### src/rtl/countdown_timer.sv
// Loadable down-counter with selectable decrement (1/STEP2/STEP3), saturating
// terminal detection, a one-cycle Done pulse and optional periodic auto-reload.
module countdown_timer #(
  parameter int WIDTH = 16,
  parameter int STEP2 = 2,
  parameter int STEP3 = 5
) (
  input  logic             Clk,
  input  logic             Rst,
  input  logic [WIDTH-1:0] Par,
  input  logic             ParLd,
  input  logic             Init,
  input  logic [1:0]       Count,
  input  logic             Start,
  input  logic             Periodic,
  output logic [WIDTH-1:0] Res,
  output logic             Bo,
  output logic             Busy,
  output logic             Done
);

  typedef enum logic {
    IDLE = 1'b0,
    RUN  = 1'b1
  } state_t;

  state_t           r_state;
  logic [WIDTH-1:0] r_res;
  logic [WIDTH-1:0] r_reload;
  logic             r_done;

  logic [WIDTH-1:0] w_step;
  logic             w_terminal;
  logic             w_res_zero;

  // Step constants are truncated to the counter width.
  always_comb begin
    w_step = '0;
    case (Count)
      2'd1:    w_step = WIDTH'(1);
      2'd2:    w_step = WIDTH'(STEP2);
      2'd3:    w_step = WIDTH'(STEP3);
      default: w_step = '0;
    endcase
  end

  assign w_res_zero = (r_res == '0);
  // Saturating: any step that reaches or crosses zero is the terminal event.
  assign w_terminal = (Count != 2'd0) && (r_res <= w_step);

  always_ff @(posedge Clk or posedge Rst) begin
    if (Rst) begin
      r_state  <= IDLE;
      r_res    <= '0;
      r_reload <= '0;
      r_done   <= 1'b0;
    end else begin
      r_done <= 1'b0;
      if (Init) begin
        r_state  <= IDLE;
        r_res    <= '0;
        r_reload <= '0;
      end else if (ParLd) begin
        r_res    <= Par;
        r_reload <= Par;
      end else begin
        case (r_state)
          IDLE: begin
            if (Start && !w_res_zero)
              r_state <= RUN;
          end
          RUN: begin
            if (w_terminal) begin
              r_done <= 1'b1;
              if (Periodic && (r_reload != '0)) begin
                r_res <= r_reload;
              end else begin
                r_res   <= '0;
                r_state <= IDLE;
              end
            end else if (Count != 2'd0) begin
              r_res <= r_res - w_step;
            end
          end
          default: r_state <= IDLE;
        endcase
      end
    end
  end

  assign Res  = r_res;
  assign Bo   = w_res_zero;
  assign Busy = (r_state == RUN);
  assign Done = r_done;

endmodule

### config.mk
export PLATFORM = ihp-sg13g2
export DESIGN_NAME = countdown_timer
export DESIGN_NICKNAME = d
export VERILOG_FILES = /design/src/rtl/countdown_timer.sv
export SDC_FILE = /design/constraint.sdc
export NUM_CORES = 1
export LEC_CHECK = 0
export ABC_AREA = 1
export BUFFER_PORTS_ARGS = -buffer_cell sg13g2_buf_2
export CORE_MARGIN = 20
export CORE_UTILIZATION = 30
export CTS_BUF_LIST = sg13g2_buf_8 sg13g2_buf_16
export DETAILED_ROUTE_END_ITERATION = 10
export GPL_ROUTABILITY_DRIVEN = 0
export HOLD_SLACK_MARGIN = 0.05
export PLACE_DENSITY_LB_ADDON = 0.08
export SETUP_SLACK_MARGIN = 0.2
export SLEW_MARGIN = 20
export SYNTH_ARGS = -nofsm -noshare
export SYNTH_HDL_FRONTEND = slang
export SYNTH_SLANG_ARGS = --single-unit
### constraint.sdc
create_clock -name Clk -period 1.7 [get_ports Clk]
set_clock_uncertainty 0.05 [all_clocks]
set_input_delay 0.425 -clock Clk [delete_from_list [all_inputs] [get_ports Clk]]
set_output_delay 0.425 -clock Clk [all_outputs]
set_load 0.01 [all_outputs]
==> results.cfg, run 1 <==
[critical_path]
critPathArrivalTime_ns = 1.52
crit_type = flop to flop
critPathCaptureType = flop
cp.required_ns = 1.70
path_common_cell = buf_1
cp_slowest_cell = dfrbpq_2
crit_fanout = 5
cp-start-kind = flop
worstReg2RegEnd = Res[15]
path_cells = nor3_2 -> nand2_2 -> buf_1 -> buf_1 -> buf_1 -> buf_1 -> buf_1 -> buf_2 -> nor3_2 -> buf_1 -> buf_1 -> nand4_1 -> nand3_1 -> a21oi_1
cp_num_buf_inv = 8
r2r_slack_ns = 0.18
timing.rr.start = Res[5]
crit_family = buffers and inverters
max_stage_delay_ns = 0.18
worstRegToRegCells = 14

[floorplan]
die-area_mm2 = 0.0231
rows = 28
die_h_um = 152
core_mm2 = 0.0118
start_util_pct = 31.8
chipWidth_um = 152
nWellTaps = 0
top_level_ports = 43

[placed_design]
dp.cells = 364
post-dp-hpwl_mm = 7.44
place_area_mm2 = 0.00440
io_buffers = 42

[yosys]
synth_simple_gate_area_share_pct = 32.8
syn_area_per_cell_um2 = 13.1
synth_nets = 312
syn-cell-area_mm2 = 0.00377
synth.mux.area_fraction_pct = 0
synth_top_cell_area_share_pct = 44.2
syn_inst = 288
synth_xor_area_share_pct = 1.54
synth_area_leaders = dfrbpq_1 (44%), nor2_1 (12%), nand2_1 (9.1%), o21ai_1 (7.7%), a21oi_1 (5.8%)
ys_ff_latch = 34
ys_types = 25
synth_comb_area_leader = simple AND/OR/NAND/NOR gates
yosysSeqAreaShare_pct = 44.2
synth_compound_area_share_pct = 14.5
synth_top_cell_by_area = dfrbpq_1
ys_warn_count = 1

[power]
swShare_pct = 22.7
pwr-share-clk_pct = 28.7
power.switching_w = 0.000511
p_seq_share_pct = 53.7
ir_worst_vdd_uv = 6430
power_leakage_nw = 447
intPower_w = 0.00174
power_frac_comb_pct = 17.6
p_per_area_mw_per_mm2 = 449

[clock_network]
cts.clk_slew.worst_paths_ns = 0.03
clock_path_buffers = 2
h-tree-depth = 3
cts_root_buf = buf_8
cts_tree = built
cts_buffers = 9
ctsHoldBuffers = 0
cts.sinks = 34
clock_latency_ns = 0.17

[drt]
ant_nets = 0
via_per_inst = 5.46
routedWlPerCell_um = 23.5
vias = 2229
finalWirelength_mm = 9.61
drc_errors = 0
drt_pre_antenna_iters = 4
drtIter0Drc = 81

[finish]
drive_above_1_share_pct = 24.5
area_delta_synth_final_pct = 33.2
fin_cells = 408
n_antenna_cell = 0
nNetsFinal = 428
finalInstanceArea_mm2 = 0.00502

[global_route]
grt_usage_pct = 5.58
grt_pass1_wl_mm = 14.3
antenna_found_initial = 0
grt_pass1_vias = 2263
grt_max_degree = 9
grt.overflow.total = 0

[sta]
slew_viol_final = 0
fin_crit_sh_pct = 89.2
tightest_slew_ns = 0.258
min_period_ns = 1.52
slew_headroom_pct = 89.7
finalHoldViolations = 0
whs_ns = 0.269
timing.setup.tns_ns = 0
max_freq_mhz = 659
grt_setup_unrepaired = true
setup_viol = 0
drv_fanout = 0

[run]
maxCapViolations = 0

[worst_hold_path]
worstHoldStart = r_reload[12]
hp-class = flop to flop
min_to = r_reload[12]
whs_path_depth = 2

[run_status]
outcome = complete, no violations
[power by group through the flow]
stage          sequential [W]  combinational (W)  clock (W)
5_1_grt               0.00122           0.000442   0.000688
3_5_place_dp          0.00121           0.000348          0
4_1_cts               0.00121           0.000373   0.000658
3_3_place_gp          0.00122           0.000351          0
2_1_floorplan         0.00122           0.000186          0
6_report              0.00121           0.000397   0.000646
[worst min-delay path, stage by stage (launching register included)]
cell and delay, ns:
dfrbpq_1 0.17, nand2_1 0.06, o21ai_1 0.05
[worst max path at each step]
| stage | start | to | slack, ns | depth (start not counted) |
|---|---|---|---|---|
| 2_1_floorplan | Count[1] | Res[12] | 0.23 | 11 |
| 3_5_place_dp | Count[0] | Res[4] | -0.06 | 14 |
| 4_1_cts | Res[6] | Bo | 0.18 | 6 |
| 3_3_place_gp | Count[0] | Res[12] | -0.08 | 11 |
| 5_1_grt | Res[5] | Res[13] | 0.08 | 14 |
| 6_report | Res[5] | Res[15] | 0.18 | 14 |
[cell usage after synthesis, drive strengths merged]
library cell	count
nor4	6
inv	32
nand2b	1
buf	6
dfrbpq	34
xor2	1
nor2b	12
xnor2	3
nor3	9
a21o	2
and2	1
a21oi	25
dlygate4sd2	1
nand2	49
nor2	61
nand3	11
o21ai	32
nand4	2
[logic make-up after synthesis]
group | Yosys count
flip-flops | 34
AO/OA/AOI/OAI | 59
buffers and inverters | 39
AND/OR/NAND/NOR | 152
XOR/XNOR | 4
[metal layers]
metal | wire, µm | up-vias | share of wire, % | global-route usage [%]
Metal2 | 4930 | 997 | 51 | 13.3
Metal4 | 168 | 0 | 1.7 | 0
Metal5 | 0 | - | 0 | 0
Metal1 | - | 1199 | - | -
Metal3 | 4510 | 33 | 47 | 9.47
[registers in the layout, indices dropped and copies added, names as in the netlist]
| name | flops |
|---|---|
| Res | 16 |
| Done | 1 |
| r_reload | 16 |
| Busy | 1 |
[layout by cell type (no fill, tap or decap), drive strengths merged]
| master | instances |
|---|---|
| xnor2 | 3 |
| a21oi | 25 |
| and2 | 1 |
| buf | 121 |
| nor4 | 6 |
| nand2b | 1 |
| nor2 | 61 |
| dfrbpq | 34 |
| xor2 | 1 |
| nand4 | 2 |
| nand3 | 11 |
| o21ai | 32 |
| a21o | 2 |
| inv | 38 |
| nor2b | 12 |
| nor3 | 9 |
| nand2 | 49 |
[through the flow]
step | setup slack (ns) | util, % | total power, W
after detailed placement | -0.0574 | 37.2 | 0.00156
after floorplan | 0.230 | - | 0.00141
final | 0.183 | 42.4 | 0.00225
after global placement | -0.0831 | 37.2 | 0.00157
after global routing | 0.0797 | 42.4 | 0.00235
after CTS | 0.184 | 40.6 | 0.00224
[what timing repair did]
action                                  4_1_cts  5_1_grt
gates cloned                                  0        0
pin swaps                                     4       21
setup buffers                                17       12
endpoints found under the setup margin       15       18
resized for setup                            10       26
[final cells by class]
class	instances	area (µm²)
fill	773	6820
multi-input combinational	215	1950
sequential	34	1670
timing repair buffer	112	967
clock buffer	9	212
inverter	32	189
clock inverter	6	32.7
Note: power is estimated with default switching activity, not from simulation.
==> run 2, diff against run 1 <==
==> constraint.sdc (replaced) <==
create_clock -name Clk -period 1.5 [get_ports Clk]
set_clock_uncertainty 0.05 [all_clocks]
set_input_delay 0.375 -clock Clk [delete_from_list [all_inputs] [get_ports Clk]]
set_output_delay 0.375 -clock Clk [all_outputs]
set_load 0.01 [all_outputs]
==> results.cfg, run 2 (synthesized netlist as in run 1, its figures left out) <==
[finish]
fin_util_pct = 42.9
area_delta_synth_final_pct = 34.7
drive_above_1_share_pct = 24.5
layout_commonest_cell = buf_1
nNetsFinal = 437
layout_common_cells = buf_1 (64), buf_2 (50), nor2_1 (48)
n_antenna_cell = 0
fill_cells = 798
finalInstanceArea_mm2 = 0.00507

[global_route]
grt_pass1_vias = 2363
grt_use_metal3_pct = 9.72
antenna_found_initial = 0
grt_usage_pct = 5.70
gr-usage-metal4_pct = 0
metal2_usage_pct = 13.5
grt_max_degree = 9
grt_pass1_wl_mm = 14.7
grt.overflow.total = 0
grt_busiest_layer = Metal2

[power]
p_per_area_mw_per_mm2 = 504
power_leakage_nw = 438
ir_worst_vdd_uv = 5210
p_seq_share_pct = 53.2
p_total_w = 0.00256
intPower_w = 0.00198
pwr-share-clk_pct = 28.5
power_frac_comb_pct = 18.3
swShare_pct = 22.4
power.switching_w = 0.000573

[critical_path]
crit_type = flop to flop
worstRegToRegCells = 15
setup.worst_path.start = Res[5]
cp-start-kind = flop
crit_fanout = 5
cp_slowest_cell = dfrbpq_1
cp.required_ns = 1.50
critPathCaptureType = flop
path_cells = nor3_2 -> nand2_2 -> buf_1 -> buf_1 -> buf_1 -> buf_1 -> buf_1 -> buf_2 -> nor3_2 -> buf_2 -> nand3_1 -> nand2_1 -> nand2_1 -> nand2_1 -> a21oi_1
critPathArrivalTime_ns = 1.45
max_stage_delay_ns = 0.18
path_common_cell = buf_1
timing.rr.start = Res[5]
crit_end = Res[13]
worstReg2RegEnd = Res[13]
r2r_slack_ns = 0.05

[clock_network]
cts_tree = built
cts_buffers = 9
cts.clk_slew.worst_paths_ns = 0.03
h-tree-depth = 3
ctsHoldBuffers = 0
cts_root_buf = buf_8
clock_path_buffers = 2
clock_latency_ns = 0.17
cts.sinks = 34

[floorplan]
rows = 28
die_h_um = 152
nWellTaps = 0
top_level_ports = 43
chipWidth_um = 152
die-area_mm2 = 0.0231
core_mm2 = 0.0118
start_util_pct = 31.8

[sta]
slew_headroom_pct = 90.7
drv_fanout = 0
fin_crit_sh_pct = 96.4
grt_setup_unrepaired = true
timing.setup.tns_ns = 0
finalHoldViolations = 0
setup_viol = 0
max_freq_mhz = 692
slew_viol_final = 0
min_period_ns = 1.45
tightest_slew_ns = 0.234

[drt]
drt_pre_antenna_iters = 4
drtIter0Drc = 60
finalWirelength_mm = 9.28
vias = 2200
via_per_inst = 5.28
drc_errors = 0
ant_nets = 0
routedWlPerCell_um = 22.3

[placed_design]
io_buffers = 42
post-dp-hpwl_mm = 7.50
place_area_mm2 = 0.00461

[worst_hold_path]
hp-class = flop to flop

[run_status]
outcome = complete, no violations

[run]
maxCapViolations = 0
## run 2: how the worst min path moves through the flow
stage,startpoint,end,slack (ns),cells past startpoint
after floorplan,r_reload[15],r_reload[15],0.23,2
after global placement,r_reload[1],r_reload[1],0.27,2
after detailed placement,r_reload[15],r_reload[15],0.26,2
after CTS,r_reload[6],r_reload[6],0.27,2
after global routing,r_reload[9],r_reload[9],0.29,2
final,r_reload[6],r_reload[6],0.27,2
## run 2: final cells by class
| cell class | instances | area, µm² | share of cell area, % |
|---|---|---|---|
| clock inverter | 6 | 32.7 | 0.644 |
| clock buffer | 9 | 212 | 4.18 |
| inverter | 32 | 191 | 3.75 |
| sequential | 34 | 1670 | 32.9 |
| multi-input combinational | 215 | 1930 | 38.1 |
| timing repair buffer | 121 | 1040 | 20.5 |
## run 2: what timing repair did
action	in CTS	in global routing
setup endpoints to repair	17	18
resized for setup	14	10
setup buffers	12	6
hold endpoints to repair	0	0
pin swaps	10	10
## run 2: layer usage
layer | routed length (µm) | part of all wire [%]
Metal2 | 4820 | 52
Metal3 | 4320 | 47
Metal4 | 137 | 1.5
Metal5 | 0 | 0
## run 2: critical path: cells and delay by family, from the launching register on
family / cells / cell delay, ns
flops: 1 / 0.18
buf+inv: 7 / 0.51
compound gates: 1 / 0.05
simple gates: 7 / 0.53
## run 2: stage by stage
| stage | setup slack, ns | std cells | hold slack, ns |
|---|---|---|---|
| global route | -0.0697 | 417 | 0.293 |
| floorplan | 0.147 | 288 | 0.230 |
| detailed placement | -0.106 | 384 | 0.258 |
| global placement | -0.0725 | 384 | 0.265 |
| CTS | 0.00196 | 411 | 0.272 |
| finish | 0.0539 | 417 | 0.266 |
## run 2: power by group through the flow
stage	sequential (W)	clock [W]	combinational, W
after global routing	0.00137	0.000780	0.000527
after global placement	0.00137	0	0.000442
after detailed placement	0.00137	0	0.000441
final	0.00136	0.000729	0.000467
after floorplan	0.00139	0	0.000216
after CTS	0.00136	0.000741	0.000466
==> run 3, diff against run 2 <==
--- a/config.mk
+++ b/config.mk
@@ -7,6 +7,7 @@
 export LEC_CHECK = 0
 export ABC_AREA = 1
 export BUFFER_PORTS_ARGS = -buffer_cell sg13g2_buf_2
+export CAP_MARGIN = 10
 export CORE_MARGIN = 20
 export CORE_UTILIZATION = 30
 export CTS_BUF_LIST = sg13g2_buf_8 sg13g2_buf_16
==> constraint.sdc (replaced) <==
create_clock -name Clk -period 1.5 [get_ports Clk]
set_clock_uncertainty 0.05 [all_clocks]
set_input_delay 0.15 -clock Clk [delete_from_list [all_inputs] [get_ports Clk]]
set_output_delay 0.15 -clock Clk [all_outputs]
set_load 0.01 [all_outputs]
==> results.cfg, run 3 (synthesized netlist as in run 1, its figures left out) <==
[power]
pwr-share-clk_pct = 28.5
swShare_pct = 22.5
ir_worst_vdd_uv = 6130
power_frac_comb_pct = 18.2
p_seq_share_pct = 53.3
p_per_area_mw_per_mm2 = 505
power.switching_w = 0.000573
intPower_w = 0.00197
power_leakage_nw = 445

[drt]
finalWirelength_mm = 9.39
routedWlPerCell_um = 23.1
wl_metal3_mm = 4.24
drtIter0Drc = 85
wl_metal2_mm = 5.07
drc_errors = 0
ant_nets = 0
via_per_inst = 5.37
wl_metal4_um = 82
drt_pre_antenna_iters = 4
vias = 2187

[sta]
max_freq_mhz = 692
slew_headroom_pct = 88.7
fin_crit_sh_pct = 96.4
timing.setup.tns_ns = 0
whs_ns = 0.110
setup_viol = 0
tightest_slew_ns = 0.282
finalHoldViolations = 0
drv_fanout = 0
setup_slack_ns = 0.0545
min_period_ns = 1.45
slew_viol_final = 0
grt_setup_unrepaired = true

[critical_path]
max_stage_delay_ns = 0.18
crit_type = flop to flop
crit_fanout = 6
path_cells = nor3_2 -> nand2_2 -> buf_1 -> buf_1 -> buf_1 -> buf_1 -> buf_2 -> nor3_2 -> buf_2 -> nand3_1 -> a21oi_1 -> nor2_1 -> nor2_1
timing.rr.start = Res[6]
cp-start-kind = flop
critPathCaptureType = flop
path_common_cell = buf_1
setup.worst_path.start = Res[6]
cp_slowest_cell = dfrbpq_1
cp.required_ns = 1.50
critPathArrivalTime_ns = 1.45
crit_family = simple AND/OR/NAND/NOR gates
cp_num_buf_inv = 6

[clock_network]
cts_root_buf = buf_8
cts.sinks = 34
cts.clk_slew.worst_paths_ns = 0.03
ctsHoldBuffers = 0
h-tree-depth = 3
clock_path_buffers = 2
clock_latency_ns = 0.17
cts_buffers = 9
cts_tree = built

[placed_design]
place_area_mm2 = 0.00439
post-dp-hpwl_mm = 7.46
io_buffers = 42
pre_cts_ws_ns = -0.00972
dp.cells = 366

[worst_hold_path]
hp-class = input pin to flop
worstHoldStart = Par[9]

[floorplan]
chipWidth_um = 152
nWellTaps = 0
start_util_pct = 31.8
die_h_um = 152
core_mm2 = 0.0118
die-area_mm2 = 0.0231
top_level_ports = 43
rows = 28

[run]
maxCapViolations = 0

[finish]
drive_above_1_share_pct = 24.8
layout_commonest_cell = buf_1
layout_common_cells = buf_1 (59), nor2_1 (52), buf_2 (47)
n_antenna_cell = 0
fin_cells = 407
area_delta_synth_final_pct = 33.9
finalInstanceArea_mm2 = 0.00504
fill_cells = 768
nNetsFinal = 427

[global_route]
grt_pass1_wl_mm = 14.9
grt.overflow.total = 0
grt_usage_pct = 5.80
grt_max_degree = 9
grt_pass1_vias = 2363
antenna_found_initial = 0

[run_status]
outcome = complete, no violations
[run 3: cell count changes in the layout (fill, tap and decap cells not counted), moves of 3 or more]
cell,before,now
buf_1,64,59
buf_2,50,47
buf_4,5,1
nor2_1,48,52
nor2_2,13,9
[run 3: power groups by stage]
stage	Sequential (W)	Combinational [W]	Clock [W]
after CTS	0.00136	0.000455	0.000739
final	0.00136	0.000463	0.000726
after floorplan	0.00139	0.000210	0
after global routing	0.00136	0.000521	0.000776
after global placement	0.00137	0.000411	0
after detailed placement	0.00137	0.000408	0
[run 3: repair_timing]
action / 4_1_cts / 5_1_grt
setup buffers: 25 / 1
endpoints found under the setup margin: 16 / 19
pin swaps: 14 / 6
resized for setup: 26 / 14
[run 3: routing by layer]
metal	track usage, %	vias to the layer above	part of all wire (%)
Metal5	0	-	0
Metal4	0	0	0.87
Metal3	9.58	15	45
Metal2	14.1	970	54
Metal1	-	1202	-
[run 3: worst paths after layout]
path | end | slack [ns] | depth (start not counted)
max | Res[12] | 0.05 | 13
min | r_reload[9] | 0.11 | 3
max reg2reg | Res[12] | 0.05 | 13
min reg2reg | r_reload[12] | 0.27 | 2
max in group asynchronous | Res[4] | 0.77 | 3
min in group asynchronous | Res[8] | 0.28 | 2
[run 3: tightest hold or removal path, stage by stage]
cell and delay (ns):
buf_2 0.06, nand2_1 0.04, nand2_1 0.04
[run 3: stage by stage]
stage | util (%) | total power (W)
finish | 42.6 | 0.00255
global route | 42.6 | 0.00266
CTS | 41.8 | 0.00255
detailed placement | 37.1 | 0.00177
global placement | 37.1 | 0.00178
floorplan | - | 0.00160
[run 3: layout make-up]
| type | count | area, µm² | area share, % |
|---|---|---|---|
| inverter | 32 | 185 | 3.67 |
| timing repair buffer | 111 | 985 | 19.5 |
| multi-input combinational | 215 | 1960 | 38.8 |
| sequential | 34 | 1670 | 33.1 |
| clock buffer | 9 | 212 | 4.21 |
| clock inverter | 6 | 32.7 | 0.647 |
